==> config.mk <==
export PLATFORM = ihp-sg13g2
export DESIGN_NAME = mips_ctrl_alu
export DESIGN_NICKNAME = d
export VERILOG_FILES = /design/src/rtl/mips_pkg.sv /design/src/rtl/alu_n.sv /design/src/rtl/mips_ctrl_alu.sv
export SDC_FILE = /design/constraint.sdc
export NUM_CORES = 1
export LEC_CHECK = 0
export BUFFER_PORTS_ARGS = -buffer_cell sg13g2_buf_2
export CORE_ASPECT_RATIO = 1.1
export CORE_MARGIN = 18
export CORE_UTILIZATION = 40
export DETAILED_ROUTE_END_ITERATION = 8
export PLACE_DENSITY = 0.71
export SYNTH_ARGS = -nofsm -noshare
export SYNTH_HDL_FRONTEND = slang
export SYNTH_SLANG_ARGS = --single-unit
==> constraint.sdc <==
create_clock -name clk -period 5.5 [get_ports clk]
set_input_delay 1.1 -clock clk [delete_from_list [all_inputs] [get_ports clk]]
set_output_delay 1.1 -clock clk [all_outputs]
set_load 0.02 [all_outputs]
==> src/rtl/mips_pkg.sv <==
// Shared constants for the MIPS decode/execute slice: opcodes, ALU-control codes,
// ALUOp encodings, the main-control bundle and the two-level ALU-control decode.
package mips_pkg;

    localparam logic [5:0] OP_RTYPE = 6'b000000;
    localparam logic [5:0] OP_LW    = 6'b100011;
    localparam logic [5:0] OP_SW    = 6'b101011;
    localparam logic [5:0] OP_BEQ   = 6'b000100;
    localparam logic [5:0] OP_BNE   = 6'b000101;
    localparam logic [5:0] OP_ADDI  = 6'b001000;
    localparam logic [5:0] OP_ANDI  = 6'b001100;
    localparam logic [5:0] OP_ORI   = 6'b001101;

    typedef enum logic [3:0] {
        ALU_AND = 4'b0000,
        ALU_OR  = 4'b0001,
        ALU_ADD = 4'b0010,
        ALU_SUB = 4'b0110,
        ALU_SLT = 4'b0111,
        ALU_NOR = 4'b1100
    } alu_ctl_e;

    typedef enum logic [1:0] {
        ALUOP_MEM    = 2'b00,
        ALUOP_BRANCH = 2'b01,
        ALUOP_FUNCT  = 2'b10,
        ALUOP_RSVD   = 2'b11
    } alu_op_e;

    typedef struct packed {
        logic       reg_dst;
        logic       alu_src;
        logic       mem_to_reg;
        logic       reg_write;
        logic       mem_read;
        logic       mem_write;
        logic       branch_eq;
        logic       branch_ne;
        logic [1:0] alu_op;
    } ctrl_t;

    // I-type ALU ops masquerade as R-type funct nibbles so one table serves both.
    function automatic logic [3:0] alu_nibble(input logic [5:0] opcode,
                                              input logic [3:0] funct_lo);
        logic [3:0] nib;
        case (opcode)
            OP_ADDI: nib = 4'b0000;
            OP_ANDI: nib = 4'b0100;
            OP_ORI:  nib = 4'b0101;
            default: nib = funct_lo;
        endcase
        return nib;
    endfunction

    function automatic logic [3:0] alu_ctl_decode(input logic [1:0] alu_op,
                                                  input logic [3:0] nib);
        logic [3:0] ctl;
        ctl = ALU_ADD;
        case (alu_op)
            ALUOP_MEM:    ctl = ALU_ADD;
            ALUOP_BRANCH: ctl = ALU_SUB;
            ALUOP_FUNCT: begin
                case (nib)
                    4'b0000: ctl = ALU_ADD;
                    4'b0010: ctl = ALU_SUB;
                    4'b0100: ctl = ALU_AND;
                    4'b0101: ctl = ALU_OR;
                    4'b0111: ctl = ALU_NOR;
                    4'b1010: ctl = ALU_SLT;
                    default: ctl = ALU_ADD;
                endcase
            end
            default:      ctl = ALU_ADD;
        endcase
        return ctl;
    endfunction

endpackage

==> src/rtl/alu_n.sv <==
// Purely combinational N-bit ALU: AND/OR/NOR/ADD/SUB/SLT with carry, signed
// overflow, signed less-than and zero flags.
module alu_n
    import mips_pkg::*;
#(
    parameter int unsigned N = 32
) (
    input  logic [N-1:0] a,
    input  logic [N-1:0] b,
    input  logic [3:0]   alu_ctl,
    output logic [N-1:0] result,
    output logic         cout,
    output logic         slt,
    output logic         overflow,
    output logic         zero
);

    logic [N:0] add_full;
    logic [N:0] sub_full;
    logic       add_ovf;
    logic       sub_ovf;

    assign add_full = {1'b0, a} + {1'b0, b};
    assign sub_full = {1'b0, a} + {1'b0, ~b} + {{N{1'b0}}, 1'b1};

    assign add_ovf = (a[N-1] == b[N-1]) && (add_full[N-1] != a[N-1]);
    assign sub_ovf = (a[N-1] != b[N-1]) && (sub_full[N-1] != a[N-1]);

    // Comparison is always computed from the subtractor, whatever op is selected.
    assign slt = sub_full[N-1] ^ sub_ovf;

    always_comb begin
        result   = '0;
        cout     = 1'b0;
        overflow = 1'b0;
        case (alu_ctl)
            ALU_AND: result = a & b;
            ALU_OR:  result = a | b;
            ALU_NOR: result = ~(a | b);
            ALU_ADD: begin
                result   = add_full[N-1:0];
                cout     = add_full[N];
                overflow = add_ovf;
            end
            ALU_SUB: begin
                result   = sub_full[N-1:0];
                cout     = sub_full[N];
                overflow = sub_ovf;
            end
            ALU_SLT: result = {{(N-1){1'b0}}, slt};
            default: result = '0;
        endcase
    end

    assign zero = (result == '0);

endmodule

==> src/rtl/mips_ctrl_alu.sv <==
// Single-cycle MIPS main-control + ALU-control decode wrapped around alu_n, with a
// registered result/flag observation stage. Define STICKY_OVF_EN to add ovf_sticky.
module mips_ctrl_alu
    import mips_pkg::*;
#(
    parameter int unsigned N = 32
) (
    input  logic         clk,
    input  logic         rst,
    input  logic [5:0]   opcode,
    input  logic [5:0]   funct,
    input  logic [N-1:0] rs_data,
    input  logic [N-1:0] rt_data,
    input  logic [15:0]  imm16,
    output logic         reg_dst,
    output logic         alu_src,
    output logic         mem_to_reg,
    output logic         reg_write,
    output logic         mem_read,
    output logic         mem_write,
    output logic         branch_eq,
    output logic         branch_ne,
    output logic [1:0]   alu_op,
    output logic [3:0]   alu_ctl,
    output logic [N-1:0] imm_ext,
`ifdef STICKY_OVF_EN
    output logic         ovf_sticky,
`endif
    output logic [N-1:0] result,
    output logic         cout,
    output logic         slt,
    output logic         overflow,
    output logic         zero,
    output logic [N-1:0] result_q,
    output logic [3:0]   flags_q
);

    ctrl_t      ctrl;
    logic [3:0] nib;
    logic [N-1:0] operand_b;
    logic       unused_funct_hi;

    // Only the low funct nibble takes part in ALU-control decode.
    assign unused_funct_hi = ^funct[5:4];

    always_comb begin
        ctrl = '0;
        case (opcode)
            OP_RTYPE: begin
                ctrl.reg_dst   = 1'b1;
                ctrl.reg_write = 1'b1;
                ctrl.alu_op    = ALUOP_FUNCT;
            end
            OP_LW: begin
                ctrl.alu_src    = 1'b1;
                ctrl.mem_to_reg = 1'b1;
                ctrl.reg_write  = 1'b1;
                ctrl.mem_read   = 1'b1;
                ctrl.alu_op     = ALUOP_MEM;
            end
            OP_SW: begin
                ctrl.alu_src   = 1'b1;
                ctrl.mem_write = 1'b1;
                ctrl.alu_op    = ALUOP_MEM;
            end
            OP_BEQ: begin
                ctrl.branch_eq = 1'b1;
                ctrl.alu_op    = ALUOP_BRANCH;
            end
            OP_BNE: begin
                ctrl.branch_ne = 1'b1;
                ctrl.alu_op    = ALUOP_BRANCH;
            end
            OP_ADDI, OP_ANDI, OP_ORI: begin
                ctrl.alu_src   = 1'b1;
                ctrl.reg_write = 1'b1;
                ctrl.alu_op    = ALUOP_FUNCT;
            end
            default: ctrl = '0;
        endcase
    end

    assign reg_dst    = ctrl.reg_dst;
    assign alu_src    = ctrl.alu_src;
    assign mem_to_reg = ctrl.mem_to_reg;
    assign reg_write  = ctrl.reg_write;
    assign mem_read   = ctrl.mem_read;
    assign mem_write  = ctrl.mem_write;
    assign branch_eq  = ctrl.branch_eq;
    assign branch_ne  = ctrl.branch_ne;
    assign alu_op     = ctrl.alu_op;

    assign nib     = alu_nibble(opcode, funct[3:0]);
    assign alu_ctl = alu_ctl_decode(ctrl.alu_op, nib);

    assign imm_ext   = {{(N-16){imm16[15]}}, imm16};
    assign operand_b = ctrl.alu_src ? imm_ext : rt_data;

    alu_n #(
        .N(N)
    ) u_alu (
        .a        (rs_data),
        .b        (operand_b),
        .alu_ctl  (alu_ctl),
        .result   (result),
        .cout     (cout),
        .slt      (slt),
        .overflow (overflow),
        .zero     (zero)
    );

    always_ff @(posedge clk or negedge rst) begin
        if (!rst) begin
            result_q <= '0;
            flags_q  <= '0;
        end else begin
            result_q <= result;
            flags_q  <= {cout, slt, overflow, zero};
        end
    end

`ifdef STICKY_OVF_EN
    logic ovf_sticky_q;

    always_ff @(posedge clk or negedge rst) begin
        if (!rst) begin
            ovf_sticky_q <= 1'b0;
        end else if (overflow) begin
            ovf_sticky_q <= 1'b1;
        end
    end

    assign ovf_sticky = ovf_sticky_q;
`endif

endmodule

==> ihp-sg13g2_excerpts/config.mk <==
# From ihp-sg13g2/config.mk (excerpt)
# A value set with ?= is a default, which the design's own settings replace.
export DONT_USE_CELLS += \
sg13g2_lgcp_1 \
sg13g2_sighold \
sg13g2_slgcp_1 \
sg13g2_dfrbp_2
export CORE_MARGIN ?= 17.5
export PLACE_DENSITY ?= 0.65
export MIN_ROUTING_LAYER    ?= Metal2
export MAX_ROUTING_LAYER    ?= Metal5
==> ihp-sg13g2_excerpts/tech.lef <==
# From ihp-sg13g2/lef/sg13g2_tech.lef (excerpt)
LAYER Metal1
  TYPE ROUTING ;
  DIRECTION HORIZONTAL ;
  PITCH 0.42 ;
  WIDTH 0.16 ;
END Metal1
LAYER Metal2
  TYPE ROUTING ;
  DIRECTION VERTICAL ;
  PITCH 0.48 ;
  WIDTH 0.20 ;
END Metal2
LAYER Metal3
  TYPE ROUTING ;
  DIRECTION HORIZONTAL ;
  PITCH 0.42 ;
  WIDTH 0.20 ;
END Metal3
LAYER Metal4
  TYPE ROUTING ;
  DIRECTION VERTICAL ;
  PITCH 0.48 ;
  WIDTH 0.20 ;
END Metal4
LAYER Metal5
  TYPE ROUTING ;
  DIRECTION HORIZONTAL ;
  PITCH 0.42 ;
  WIDTH 0.20 ;
END Metal5
# From ihp-sg13g2/lef/sg13g2_stdcell.lef (excerpt)
SITE CoreSite
  CLASS CORE ;
  SIZE 0.48 BY 3.78 ;
END CoreSite
==> ihp-sg13g2_excerpts/setRC.tcl <==
# From ihp-sg13g2/setRC.tcl (excerpt)
# Resistance in kohm and capacitance in pF, per um of wire. Final timing uses extracted values instead.
set_layer_rc -layer Metal2 -resistance 2.53519E-03 -capacitance 1.69121E-04
set_layer_rc -layer Metal3 -resistance 1.54329E-03 -capacitance 1.82832E-04
set_layer_rc -layer Metal4 -resistance 6.31424E-04 -capacitance 1.66454E-04
set_layer_rc -layer Metal5 -resistance 6.84051E-04 -capacitance 8.57431E-05
set_wire_rc -signal -resistance 2.07259E-03 -capacitance 1.73072E-04
set_wire_rc -clock -resistance 2.48603E-03 -capacitance 1.44812E-04
==> ihp-sg13g2_excerpts/cells.lib <==
/* Parts of the Liberty data used for synthesis and timing (excerpt, values as in the source).
   Cells: for some kinds of gate, the type with the most instances after synthesis of the first run.
   Some cells of the worst setup path after layout of the first run are included. Delay tables are
   given for some arcs of that path, cut to the rows and columns near its slews and loads. Other
   cells, attributes and tables are omitted. */
/* ihp-sg13g2/lib/sg13g2_stdcell_typ_1p20V_25C.lib */
library (sg13g2_stdcell_typ_1p20V_25C) {
  delay_model : table_lookup;
  capacitive_load_unit (1,pf);
  leakage_power_unit : "1pW";
  time_unit : "1ns";
  voltage_unit : "1V";
  nom_temperature : 25;
  nom_voltage : 1.2;
  operating_conditions (sg13g2_stdcell_typ_1p20V_25C) {
    process : 1;
    temperature : 25;
    voltage : 1.2;
  }
  lu_table_template (TIMING_DELAY_7x7ds1) {
    variable_1 : input_net_transition;
    variable_2 : total_output_net_capacitance;
  }
  cell (sg13g2_a21oi_1) {
    area : 9.072;
    cell_leakage_power : 114.477;
    pin (Y) {
      direction : "output";
      function : "!((A1*A2)+B1)";
    }
    pin (A1) {
      direction : "input";
      capacitance : 0.00301392;
    }
    pin (A2) {
      direction : "input";
      capacitance : 0.00304949;
    }
    pin (B1) {
      direction : "input";
      capacitance : 0.00287829;
    }
  }
  cell (sg13g2_a21oi_2) {
    area : 14.5152;
    pin (Y) {
      direction : "output";
      function : "!((A1*A2)+B1)";
      timing () {
        related_pin : "A2";
        timing_sense : negative_unate;
        timing_type : combinational;
        cell_rise (TIMING_DELAY_7x7ds1) {
          index_1 ("0.0186, 0.0966");
          index_2 ("0.001, 0.0468, 0.078");
          values ( \
            "0.0509954, 0.185723, 0.276053", \
            "0.0785486, 0.218856, 0.309313" \
          );
        }
      }
    }
    pin (A1) {
      direction : "input";
      capacitance : 0.00581304;
    }
    pin (A2) {
      direction : "input";
      capacitance : 0.00608028;
    }
    pin (B1) {
      direction : "input";
      capacitance : 0.00564011;
    }
  }
  cell (sg13g2_and3_1) {
    area : 12.7008;
    pin (X) {
      direction : "output";
      function : "(A*B*C)";
      timing () {
        related_pin : "C";
        timing_sense : positive_unate;
        timing_type : combinational;
        cell_fall (TIMING_DELAY_7x7ds1) {
          index_1 ("0.0966, 0.174");
          index_2 ("0.001, 0.0234");
          values ( \
            "0.107598, 0.167", \
            "0.133672, 0.194448" \
          );
        }
      }
    }
    pin (A) {
      direction : "input";
      capacitance : 0.00253572;
    }
    pin (B) {
      direction : "input";
      capacitance : 0.00251441;
    }
    pin (C) {
      direction : "input";
      capacitance : 0.00252248;
    }
  }
  cell (sg13g2_buf_2) {
    area : 9.072;
    pin (X) {
      direction : "output";
      function : "A";
      timing () {
        related_pin : "A";
        timing_sense : positive_unate;
        timing_type : combinational;
        cell_rise (TIMING_DELAY_7x7ds1) {
          index_1 ("0.0186, 0.0966, 0.174, 0.3294");
          index_2 ("0.001, 0.0468");
          values ( \
            "0.0560683, 0.126202", \
            "0.0935084, 0.164723", \
            "0.117733, 0.190429", \
            "0.152792, 0.229717" \
          );
        }
      }
    }
    pin (A) {
      direction : "input";
      capacitance : 0.00261926;
    }
  }
  cell (sg13g2_nand3_1) {
    area : 9.072;
    pin (Y) {
      direction : "output";
      function : "!(A*B*C)";
      timing () {
        related_pin : "B";
        timing_sense : negative_unate;
        timing_type : combinational;
        cell_fall (TIMING_DELAY_7x7ds1) {
          index_1 ("0.0186, 0.0966, 0.174");
          index_2 ("0.001, 0.0234");
          values ( \
            "0.0533148, 0.188643", \
            "0.0793009, 0.223065", \
            "0.0964369, 0.254611" \
          );
        }
      }
    }
    pin (A) {
      direction : "input";
      capacitance : 0.00287977;
    }
    pin (B) {
      direction : "input";
      capacitance : 0.00300949;
    }
    pin (C) {
      direction : "input";
      capacitance : 0.00297917;
    }
  }
  cell (sg13g2_nor2_1) {
    area : 7.2576;
    cell_leakage_power : 82.9235;
    pin (Y) {
      direction : "output";
      function : "!(A+B)";
    }
    pin (A) {
      direction : "input";
      capacitance : 0.00304068;
    }
    pin (B) {
      direction : "input";
      capacitance : 0.00291906;
    }
  }
  cell (sg13g2_o21ai_1) {
    area : 9.072;
    cell_leakage_power : 126.64;
    pin (Y) {
      direction : "output";
      function : "!((A1+A2)*B1)";
      timing () {
        related_pin : "A1";
        timing_sense : negative_unate;
        timing_type : combinational;
        cell_rise (TIMING_DELAY_7x7ds1) {
          index_1 ("0.0186, 0.0966");
          index_2 ("0.001, 0.0234");
          values ( \
            "0.0668415, 0.223627", \
            "0.0953483, 0.256032" \
          );
        }
      }
    }
    pin (A1) {
      direction : "input";
      capacitance : 0.00337155;
    }
    pin (A2) {
      direction : "input";
      capacitance : 0.0033406;
    }
    pin (B1) {
      direction : "input";
      capacitance : 0.00320963;
    }
  }
  cell (sg13g2_xnor2_1) {
    area : 14.5152;
    pin (Y) {
      direction : "output";
      function : "!(A^B)";
      timing () {
        related_pin : "A";
        timing_sense : non_unate;
        timing_type : combinational;
        cell_fall (TIMING_DELAY_7x7ds1) {
          index_1 ("0.0186, 0.0966");
          index_2 ("0.001, 0.0234");
          values ( \
            "0.0484446, 0.143705", \
            "0.0771565, 0.180533" \
          );
        }
      }
    }
    pin (A) {
      direction : "input";
      capacitance : 0.00562179;
    }
    pin (B) {
      direction : "input";
      capacitance : 0.00508831;
    }
  }
}
# Use of the excerpt's cells after synthesis of the first run
# lib_cell count area_um2
set synth_cells_by_type {}
lappend synth_cells_by_type {o21ai_1 140 1270.1}
lappend synth_cells_by_type {nor2_1 131 950.7}
lappend synth_cells_by_type {a21oi_1 123 1115.9}
lappend synth_cells_by_type {nand3_1 63 571.5}
lappend synth_cells_by_type {xnor2_1 37 537.1}
lappend synth_cells_by_type {and3_1 13 165.1}
lappend synth_cells_by_type {buf_2 11 99.8}
lappend synth_cells_by_type {a21oi_2 1 14.5}
lappend synth_cells_by_type {{other types (27)} 726 8629.9}
lappend synth_cells_by_type {{all cells} 1245 13354.6}

# Cell delays on the worst setup path of the routed design of the first run
# Loads are pin plus wire capacitance. Wire resistance can move a delay away from a plain table lookup.
dict set report layout_path_start {
  kind {input port to output port}
  input_arrival_ns 1.1000
}
# lib_cell pins edge_in_out input_wire_delay_ns input_transition_ns load_pF cell_delay_ns out_arrival_ns
set layout_arcs {}
lappend layout_arcs {buf_16 A->X fall->fall 0.0002 0.0005 0.0061 0.0554 1.1557}
lappend layout_arcs {nand2b_2 A_N->Y fall->fall 0.0000 0.0166 0.0317 0.1525 1.3083}
lappend layout_arcs {buf_1 A->X fall->fall 0.0006 0.1049 0.0061 0.1005 1.4093}
lappend layout_arcs {nor4_2 D->Y fall->rise 0.0001 0.0306 0.0256 0.2152 1.6246}
lappend layout_arcs {nor2_1 A->Y rise->fall 0.0008 0.2638 0.0082 0.1139 1.7394}
lappend layout_arcs {buf_4 A->X fall->fall 0.0001 0.0768 0.0356 0.1144 1.8538}
lappend layout_arcs {and2_1 A->X fall->fall 0.0005 0.0419 0.0066 0.0804 1.9348}
lappend layout_arcs {buf_1 A->X fall->fall 0.0000 0.0341 0.0081 0.0768 2.0116}
lappend layout_arcs {a221oi_1 A2->Y fall->rise 0.0001 0.0345 0.0123 0.2256 2.2373}
lappend layout_arcs {nand3b_1 A_N->Y rise->rise 0.0002 0.2135 0.0062 0.1325 2.3700}
lappend layout_arcs {a22oi_1 B1->Y rise->fall 0.0001 0.0575 0.0118 0.0998 2.4699}
lappend layout_arcs {and3_1 C->X fall->fall 0.0002 0.1098 0.0049 0.1224 2.5924}
lappend layout_arcs {o21ai_1 A1->Y fall->rise 0.0000 0.0289 0.0177 0.1879 2.7804}
lappend layout_arcs {buf_1 A->X rise->rise 0.0002 0.2022 0.0048 0.1205 2.9010}
lappend layout_arcs {nand3_1 B->Y rise->fall 0.0000 0.0358 0.0059 0.0889 2.9900}
lappend layout_arcs {a21o_1 A2->X fall->fall 0.0000 0.0894 0.0053 0.1413 3.1313}
lappend layout_arcs {a21o_1 A1->X fall->fall 0.0000 0.0342 0.0154 0.1390 3.2704}
lappend layout_arcs {a21oi_2 A2->Y fall->rise 0.0002 0.0638 0.0083 0.0890 3.3596}
lappend layout_arcs {xnor2_1 A->Y rise->fall 0.0001 0.0650 0.0047 0.0822 3.4419}
lappend layout_arcs {a221oi_1 B2->Y fall->rise 0.0000 0.0510 0.0117 0.2153 3.6572}
lappend layout_arcs {nand4_1 C->Y rise->fall 0.0001 0.2069 0.0088 0.1957 3.8530}
lappend layout_arcs {nor4_2 D->Y fall->rise 0.0001 0.1400 0.0038 0.1138 3.9669}
lappend layout_arcs {buf_2 A->X rise->rise 0.0000 0.1077 0.0123 0.1146 4.0815}
lappend layout_arcs {and3_1 C->X rise->rise 0.0003 0.0390 0.0155 0.1594 4.2412}
lappend layout_arcs {buf_8 A->X rise->rise 0.0003 0.0793 0.0235 0.0941 4.3356}
dict set report layout_capture {
  arrival_time_ns 4.3359
  required_time_ns 4.4000
  slack_ns 0.0641
}

==> results of run 1 <==
-- Yosys cell counts, types with 3 or more instances --
| cell | n |
|---|---|
| sg13g2_nor4_1 | 21 |
| sg13g2_mux2_1 | 20 |
| sg13g2_nor2_1 | 131 |
| sg13g2_buf_1 | 123 |
| sg13g2_buf_8 | 9 |
| sg13g2_buf_2 | 11 |
| sg13g2_a221oi_1 | 54 |
| sg13g2_buf_4 | 10 |
| sg13g2_nand4_1 | 25 |
| sg13g2_nand2b_1 | 31 |
| sg13g2_and2_1 | 37 |
| sg13g2_or3_1 | 16 |
| sg13g2_nor3_1 | 46 |
| sg13g2_nor2b_1 | 24 |
| sg13g2_nand3_1 | 63 |
| sg13g2_nor4_2 | 4 |
| sg13g2_xnor2_1 | 37 |
| sg13g2_a22oi_1 | 32 |
| sg13g2_and3_1 | 13 |
| sg13g2_or4_1 | 5 |
| sg13g2_a21o_1 | 48 |
| sg13g2_inv_1 | 58 |
| sg13g2_and4_1 | 3 |
| sg13g2_a21oi_1 | 123 |
| sg13g2_nand2_1 | 101 |
| sg13g2_dfrbpq_1 | 36 |
| sg13g2_o21ai_1 | 140 |
| sg13g2_xor2_1 | 5 |
| sg13g2_nand3b_1 | 5 |
| sg13g2_or2_1 | 8 |
-- kinds of logic after synthesis --
family,after synthesis,share of synthesized area
xor+xnor,42,0.0457
compound gates,398,0.310
flops,36,0.132
mux,21,0.0300
buf+inv,211,0.125
simple gates,537,0.357
-- per-layer routing --
metal | up-vias | global-route usage | part of all wire
Metal1 | 5022 | - | -
Metal2 | 4600 | 0.271 | 0.48
Metal3 | 467 | 0.171 | 0.45
Metal4 | 6 | 0.00206 | 0.075
Metal5 | - | 0 | 0.00099
-- area by class of cell --
class,count,area [sq um]
clock buffers,9,212
clock inverters,4,21.8
repair buffers,446,3920
flip-flops and latches,36,1760
multi-input cells,998,10100
inverters,58,316
fillers,2106,16500
-- critical path: cells and delay by family --
family                    cells  cell delay [ns]
buffers and inverters         7             0.67
xor gates and xnor gates      1             0.08
and+or+nand+nor              10             1.37
AOI/OAI and AO/OA             7             1.11
-- stage by stage --
step	TNS, ns	total power [mW]	hold WS (ns)	cell area, sq um	util
2_1_floorplan	0	0.846	1.20	13400	-
3_3_place_gp	0	1.09	1.31	15500	0.472
3_5_place_dp	0	1.10	1.32	15500	0.472
4_1_cts	0	1.31	1.12	15700	0.479
5_1_grt	-0.351	1.41	1.12	16300	0.498
6_report	0	1.34	1.14	16300	0.498
-- timing repair --
action / in CTS / in global routing
resized for setup: 0 / 56
setup buffers: 0 / 33
endpoints found under the setup margin: 0 / 8
-- final timing paths --
path | to | slack (ns)
max | zero | 0.06
min | flags_q[2] | 1.14
max in group asynchronous | result_q[12] | 3.60
min in group clk | flags_q[2] | 1.23
-- report_power, final --
group / internal [mW] / total (mW) / switching, mW
Clock: 0.122 / 0.200 / 0.0768
Sequential: 0.426 / 0.436 / 0.00930
Combinational: 0.277 / 0.700 / 0.422
-- flip-flops by register name, summed over array words and instances, names as in the netlist --
signal	count
result_q	32
flags_q	4
==> out/results.ini, run 1 <==
[run_status]
run_status = finished clean

[die]
placeableCoreArea_sq_um = 32800
dieWidth_um = 210
initial_standard_cell_utilization_of_the_core = 0.407
placement_rows = 50
floorplan.die_area_sq_um = 47900
taps = 0
die_height_um = 228
io_pins = 212

[route]
detailroute.via_count = 10095
drt_first_pass_iters = 5
route.antenna.remaining_nets = 0
metal3_wirelength_mm = 18.4
post_drt_via_cell_ratio = 6.51
route.metal4.wl_mm = 3.09
route.detailed.drc = 0
drt_first_iter_violations = 842
totalWireLength_mm = 41.2
final_routed_wire_length_divided_by_cell_count_um = 26.6
metal2_length_mm = 19.7

[placed_design]
numPortBuffers = 209
dp_worst_setup_slack_ns = 0.0328
hpwl_mm = 34.3
placed_cells = 1505
gp_congestion = 0.602

[timing]
setup_violations = 0
rsz0062_at_grt = true
fmaxAchievable_ghz = 0.184
fin_ws_ns = 0.0641
finalHoldViolCount = 0
slew_viol_final = 0
fin_crit_sh = 0.988
max_fanout_violation_count = 0
timing.final.crit_period_ns = 5.44
relSlewSlack = 0.825
worst_slew_pin_slew_ns = 0.440

[yosys]
synthDominantCellAreaShare = 0.132
synth.ff_latch_count = 36
yosys.area.top_type = sg13g2_dfrbpq_1
synth.cell_area_sq_um = 13400
yosys.cell_types.count = 35
syn_avg_cell_area_sq_um = 10.7
synth.top_cells.by_area = sg13g2_dfrbpq_1, sg13g2_o21ai_1, sg13g2_a21oi_1
synth-warning-count = 1
postSynthNetCount = 1339
postSynthCellCount = 1245
synth_sequential_area_ratio = 0.132
postSynth.topFlopCell = sg13g2_dfrbpq_1

[finish]
diodes = 0
layout_commonest_cell = sg13g2_buf_2
area_growth_syn_to_layout_pct = 22.4
finish.net_count = 1643
layout.cells.most_common_list = sg13g2_buf_2, sg13g2_buf_1, sg13g2_o21ai_1
final_cells = 1551
drive_gt1_frac = 0.191

[critical_path]
worst_setup_path_end_kind = output pin
cp_data_arrival_time_ns = 4.34
worst_path_max_delay_cell = sg13g2_a221oi_1
worst_setup_path_startpoint = opcode[2]
critical-path-max-stage-delay_ns = 0.23
worstSetupStartpointType = input port
crit_top_cell = sg13g2_buf_1
timing.critical_path.required_ns = 4.40
timing_worst_setup_path_type = in -> out
cp_max_fo = 7

[clock_network]
cts_htree_levels = 3
tritoncts = built
numClockSinks = 36
clock-root-buffer = sg13g2_buf_8
hold_buffers_post_cts = 0
cts_buffers = 9
ctsLongestPathBuffers = 2
clkSlewWorstSetupHoldPaths_ns = 0.03

[global_routing]
grt_pass1_wl_mm = 61.6
gr-usage-all-layers = 0.108
pin_count_of_the_biggest_net_entering_global_routing = 9
grt_antenna_before_repair = 0
first_global_vias = 9475
globalRouteOverflowTotal = 0

[job]
drv.max_cap_violation_count = 0

[pwr]
leakagePower_nw = 1100
power.density_cell_area_nw_per_um2 = 81.7
highest_ir_drop_seen_on_vdd_mv = 2.26

[hold_path]
holdCritPathClass = in -> async

Note: power is estimated with default switching activity, not from simulation.
==> run 2: changes to the inputs <==
--- a/config.mk
+++ b/config.mk
@@ -6,8 +6,8 @@
 export NUM_CORES = 1
 export LEC_CHECK = 0
 export BUFFER_PORTS_ARGS = -buffer_cell sg13g2_buf_2
-export CORE_ASPECT_RATIO = 1.1
-export CORE_MARGIN = 18
+export CORE_ASPECT_RATIO = 1.75
+export CORE_MARGIN = 25
 export CORE_UTILIZATION = 40
 export DETAILED_ROUTE_END_ITERATION = 8
 export PLACE_DENSITY = 0.71
==> out/results.ini, run 2 (same netlist as run 1, synthesis figures left out) <==
[job]
drv.max_cap_violation_count = 0  ; unchanged

[global_routing]
globalRouteOverflowTotal = 0  ; unchanged
gr-usage-all-layers = 0.101  ; -0.00708
grt_pass1_wl_mm = 64.4  ; +4.5%
grt_antenna_before_repair = 1  ; +1
pin_count_of_the_biggest_net_entering_global_routing = 9  ; unchanged
first_global_vias = 9338  ; -1.4%

[timing]
finalHoldViolCount = 0  ; unchanged
setup_violations = 0  ; unchanged
rsz0062_at_grt = true
timing.final.crit_period_ns = 5.36  ; -0.0796 ns
worst_slew_pin_slew_ns = 0.412  ; -0.0280 ns
fin_crit_sh = 0.974  ; -0.0145
fmaxAchievable_ghz = 0.187  ; +1.5%
relSlewSlack = 0.836  ; +0.0112
slew_viol_final = 0  ; unchanged
max_fanout_violation_count = 0  ; unchanged

[route]
drt_first_iter_violations = 918  ; +9.0%
drt_first_pass_iters = 4  ; -1
final_routed_wire_length_divided_by_cell_count_um = 27.9  ; +4.9%
post_drt_via_cell_ratio = 6.66  ; +2.3%
detailroute.via_count = 10445  ; +3.5%
route.detailed.drc = 0  ; unchanged
route.antenna.remaining_nets = 0  ; unchanged
totalWireLength_mm = 43.7  ; +6.1%

[finish]
diodes = 0  ; unchanged
layout.area.seq_sq_um = 1760  ; unchanged
final_cell_area_sq_um = 16400  ; +0.47%
multi_input_area_sq_um = 10100  ; -0.34%
area_growth_syn_to_layout_pct = 23.0
nFillCells = 2141  ; +1.7%
layout.cells.most_common_list = sg13g2_buf_2, sg13g2_buf_1, sg13g2_o21ai_1
top_register = result_q
final_cells = 1569  ; +1.2%
finish.net_count = 1661  ; +1.1%
largest_register_ffs = 32  ; unchanged
reg.largest.list = result_q: 32 flops, flags_q: 4 flops
layout_commonest_cell = sg13g2_buf_2
drive_gt1_frac = 0.189  ; -0.00283

[clock_network]
clock-root-buffer = sg13g2_buf_8
numClockSinks = 36  ; unchanged
ctsLongestPathBuffers = 2  ; unchanged
clkSlewWorstSetupHoldPaths_ns = 0.03  ; about the same
cts_htree_levels = 3  ; unchanged
cts_buffers = 9  ; unchanged
tritoncts = built

[die]
floorplan.die_area_sq_um = 54900  ; +15%
io_pins = 212  ; unchanged
placeableCoreArea_sq_um = 32700  ; -0.45%
placement_rows = 63  ; +26%
initial_standard_cell_utilization_of_the_core = 0.409  ; +0.00185
taps = 0  ; unchanged
dieWidth_um = 188  ; -11%
die_height_um = 292  ; +28%

[pwr]
power.density_cell_area_nw_per_um2 = 81.6  ; about the same
p_total_mw = 1.34  ; +0.39%
highest_ir_drop_seen_on_vdd_mv = 0.792  ; -65%
leakagePower_nw = 1080  ; -2.0%

[placed_design]
placed_cells = 1533  ; +1.9%
gp_congestion = 0.561  ; -6.8%
hpwl_mm = 37.2  ; +8.4%
detailed_place.area_sq_um = 15700  ; +1.4%
numPortBuffers = 209  ; unchanged

[critical_path]
cp_data_arrival_time_ns = 4.26  ; -0.08 ns
worst_setup_path_end_kind = output pin
worstSetupStartpointType = input port
cp_max_fo = 8  ; +1
timing.critical_path.required_ns = 4.40  ; about the same
timing_worst_setup_path_type = in -> out

[run_status]
run_status = finished clean

[hold_path]
holdCritPathClass = in -> async

==> run 2: changes by cell type in the layout (fill, tap and decap cells not counted), moves of 5 or more <==
cell            change
sg13g2_buf_2        +7
sg13g2_a21oi_1      +5
sg13g2_buf_1       +13
sg13g2_a21oi_2      -5
==> run 2: where the power goes <==
part | total [mW] | switching, mW | internal [mW]
clock network | 0.198 | 0.0750 | 0.122
logic | 0.708 | 0.427 | 0.280
registers | 0.435 | 0.00847 | 0.426
total | 1.34 | 0.511 | 0.829
==> run 2: critical path: stages <==
cell             delay, ns
sg13g2_buf_2          0.10
sg13g2_buf_2          0.13
sg13g2_a21o_1         0.09
sg13g2_a221oi_1       0.10
sg13g2_or3_1          0.17
sg13g2_a221oi_1       0.20
sg13g2_o21ai_1        0.20
sg13g2_a21o_1         0.19
sg13g2_a221oi_1       0.21
sg13g2_a22oi_1        0.16
sg13g2_o21ai_1        0.15
sg13g2_nand3_1        0.14
sg13g2_a21o_1         0.15
sg13g2_a21o_2         0.16
sg13g2_a21oi_2        0.08
sg13g2_xnor2_1        0.07
sg13g2_a221oi_1       0.23
sg13g2_nand4_1        0.19
sg13g2_nor4_2         0.16
sg13g2_and3_1         0.19
sg13g2_buf_8          0.09
==> run 2: per-layer routing <==
metal | routed length (um) | GRT usage | share of wire | vias to the layer above
Metal2 | 21600 | 0.272 | 0.49 | 4752
Metal4 | 5250 | 0.0136 | 0.12 | 4
Metal3 | 16800 | 0.136 | 0.39 | 623
Metal1 | - | - | - | 5066
Metal5 | 8 | 0 | 0.00018 | -
==> run 2: cell type report <==
type / count / share of cell area
Clock buffer: 9 / 0.0129
Clock inverter: 4 / 0.00133
Timing Repair Buffer: 464 / 0.245
Inverter: 58 / 0.0192
Multi-Input combinational cell: 998 / 0.614
Sequential cell: 36 / 0.107
==> run 2: repair_timing <==
| action | 4_1_cts | 5_1_grt |
|---|---|---|
| hold buffers | 0 | 0 |
| gates resized for setup | 0 | 51 |
| setup endpoints to repair | 0 | 8 |
| setup buffers | 0 | 25 |
==> run 2: worst max-delay path by stage <==
stage / start / to / slack, ns / cells past startpoint
final: rs_data[1] / zero / 0.14 / 21
after global routing: opcode[2] / zero / -0.06 / 23
after CTS: opcode[2] / zero / 0.003 / 24
after detailed placement: opcode[2] / zero / 0.01 / 24
after global placement: opcode[2] / zero / 0.07 / 23
after floorplan: opcode[2] / zero / 0.45 / 24
==> run 2: metrics by stage <==
| stage | setup slack, ns | util | hold slack [ns] | setup TNS [ns] |
|---|---|---|---|---|
| floorplan | 0.450 | - | 1.20 | 0 |
| global placement | 0.0677 | 0.481 | 1.33 | 0 |
| detailed placement | 0.0107 | 0.481 | 1.33 | 0 |
| CTS | 0.00295 | 0.488 | 1.15 | 0 |
| global route | -0.0636 | 0.502 | 1.15 | -0.0690 |
| finish | 0.144 | 0.502 | 1.16 | 0 |
==> run 3: changes to the inputs <==
==> constraint.sdc (replaced) <==
create_clock -name clk -period 5.23 [get_ports clk]
set_input_delay 1.046 -clock clk [delete_from_list [all_inputs] [get_ports clk]]
set_output_delay 1.046 -clock clk [all_outputs]
set_load 0.02 [all_outputs]
==> out/results.ini, run 3 (same netlist as run 1, synthesis figures left out) <==
[run_status]
run_status = finished with violations
failed_checks = negative setup slack

[clock_network]
clock-root-buffer = sg13g2_buf_8
ctsLongestPathBuffers = 2  ; unchanged
clkSlewWorstSetupHoldPaths_ns = 0.03  ; about the same
tritoncts = built
numClockSinks = 36  ; unchanged
cts_htree_levels = 3  ; unchanged
cts_buffers = 9  ; unchanged

[die]
placement_rows = 63  ; unchanged
io_pins = 212  ; unchanged
taps = 0  ; unchanged
initial_standard_cell_utilization_of_the_core = 0.409  ; unchanged
floorplan.die_area_sq_um = 54900  ; unchanged
die_height_um = 292  ; unchanged
dieWidth_um = 188  ; unchanged
placeableCoreArea_sq_um = 32700  ; unchanged

[finish]
final_cells = 1669  ; +6.4%
layout.area.seq_sq_um = 1760  ; unchanged
layout.cells.most_common_list = sg13g2_buf_1, sg13g2_buf_2, sg13g2_o21ai_1
reg.largest.list = result_q: 32 flops, flags_q: 4 flops
diodes = 0  ; unchanged
final_cell_area_sq_um = 17400  ; +6.0%
nFillCells = 2090  ; -2.4%
largest_register_ffs = 32  ; unchanged
area_growth_syn_to_layout_pct = 30.4
finish.net_count = 1761  ; +6.0%
multi_input_area_sq_um = 10100  ; +0.36%
layout.core_utilization = 0.533  ; +0.0301
top_register = result_q
layout_commonest_cell = sg13g2_buf_1
drive_gt1_frac = 0.192  ; +0.00308

[pwr]
leakagePower_nw = 1030  ; -4.5%
power.density_cell_area_nw_per_um2 = 84.4  ; +3.5%
p_total_mw = 1.47  ; +9.7%
highest_ir_drop_seen_on_vdd_mv = 1.10  ; +39%

[critical_path]
worst_path_max_delay_cell = sg13g2_a221oi_1
critical-path-max-stage-delay_ns = 0.27  ; +0.04 ns
worstSetupStartpointType = input port
cp_data_arrival_time_ns = 4.26  ; about the same
worst_setup_path_end_kind = output pin
timing.critical_path.required_ns = 4.18  ; -0.22 ns
timing_worst_setup_path_type = in -> out
cp_max_fo = 6  ; -2

[route]
route.antenna.remaining_nets = 0  ; unchanged
detailroute.via_count = 10802  ; +3.4%
totalWireLength_mm = 45.3  ; +3.7%
drt_first_pass_iters = 5  ; +1
post_drt_via_cell_ratio = 6.47  ; -2.8%
drt_first_iter_violations = 1039  ; +13%
route.detailed.drc = 0  ; unchanged
final_routed_wire_length_divided_by_cell_count_um = 27.2  ; -2.5%

[global_routing]
first_global_vias = 9649  ; +3.3%
pin_count_of_the_biggest_net_entering_global_routing = 9  ; unchanged
globalRouteOverflowTotal = 0  ; unchanged
gr_layer_usage_metal3 = 0.135  ; -0.00106
grt_pass1_wl_mm = 66.4  ; +3.1%
gr-usage-all-layers = 0.104  ; +0.00319
grt_use_metal4 = 0.0185  ; +0.00491
grt_antenna_before_repair = 0  ; -1
use_metal2 = 0.283  ; +0.0110
grt_most_used_layer = Metal2

[timing]
relSlewSlack = 0.845  ; +0.00929
totalNegativeSetupSlack_ns = -0.144  ; -0.144 ns
timing.hold.ws_ns = 1.11  ; -0.0567 ns
setup_violations = 3  ; +3
fin_crit_sh = 1.01
finalHoldViolCount = 0  ; unchanged
max_fanout_violation_count = 0  ; unchanged
fmaxAchievable_ghz = 0.189
worst_slew_pin_slew_ns = 0.389  ; -0.0233 ns
fin_ws_ns = -0.0741  ; -0.218 ns
rsz0062_at_grt = true
slew_viol_final = 0  ; unchanged
timing.final.crit_period_ns = 5.30

[placed_design]
dp_worst_setup_slack_ns = -0.154  ; -0.164 ns
gp_congestion = 0.568  ; +1.2%
detailed_place.area_sq_um = 16300  ; +3.8%
numPortBuffers = 209  ; unchanged
hpwl_mm = 38.0  ; +2.2%
placed_cells = 1607  ; +4.8%

[job]
drv.max_cap_violation_count = 0  ; unchanged

[hold_path]
holdCritPathClass = in -> async

==> run 3: cell types whose count changed in the layout (fill, tap and decap cells not counted), sizes merged <==
cell  delta
buf    +100
==> run 3: worst max-delay path by stage <==
stage	cells past startpoint	from	endpoint	slack (ns)
2_1_floorplan	24	opcode[2]	zero	0.29
3_3_place_gp	23	opcode[2]	zero	-0.09
3_5_place_dp	23	opcode[2]	zero	-0.15
4_1_cts	26	opcode[5]	zero	0.002
5_1_grt	27	opcode[2]	zero	-0.33
6_report	26	opcode[2]	zero	-0.07
==> run 3: per-layer routing <==
layer / share of wire / up-vias / wire length, um
Metal1: - / 5249 / -
Metal2: 0.51 / 4920 / 22900
Metal3: 0.38 / 633 / 17000
Metal4: 0.12 / 0 / 5360
Metal5: 0 / - / 0
==> run 3: report_power, final <==
part	internal (mW)	switching, mW
Sequential	0.448	0.00909
Combinational	0.335	0.469
Clock	0.128	0.0788
Total	0.912	0.557
==> run 3: repair_timing <==
item / 4_1_cts / 5_1_grt
resized for setup: 23 / 55
pin swaps: 35 / 58
hold buffers: 0 / 0
setup buffers: 25 / 32
setup endpoints to repair: 4 / 12
==> run 3: critical path: cells and delay by family <==
family,cells,cell delay (ns)
compound gates,10,1.30
simple gates,7,0.91
buf+inv,8,0.87
mux,1,0.13
==> run 3: area by class of cell <==
class	count	share of cell area
clock buffers	9	0.0122
multi-input cells	998	0.581
flip-flops and latches	36	0.101
repair buffers	564	0.286
inverters	58	0.0182
clock inverters	4	0.00125
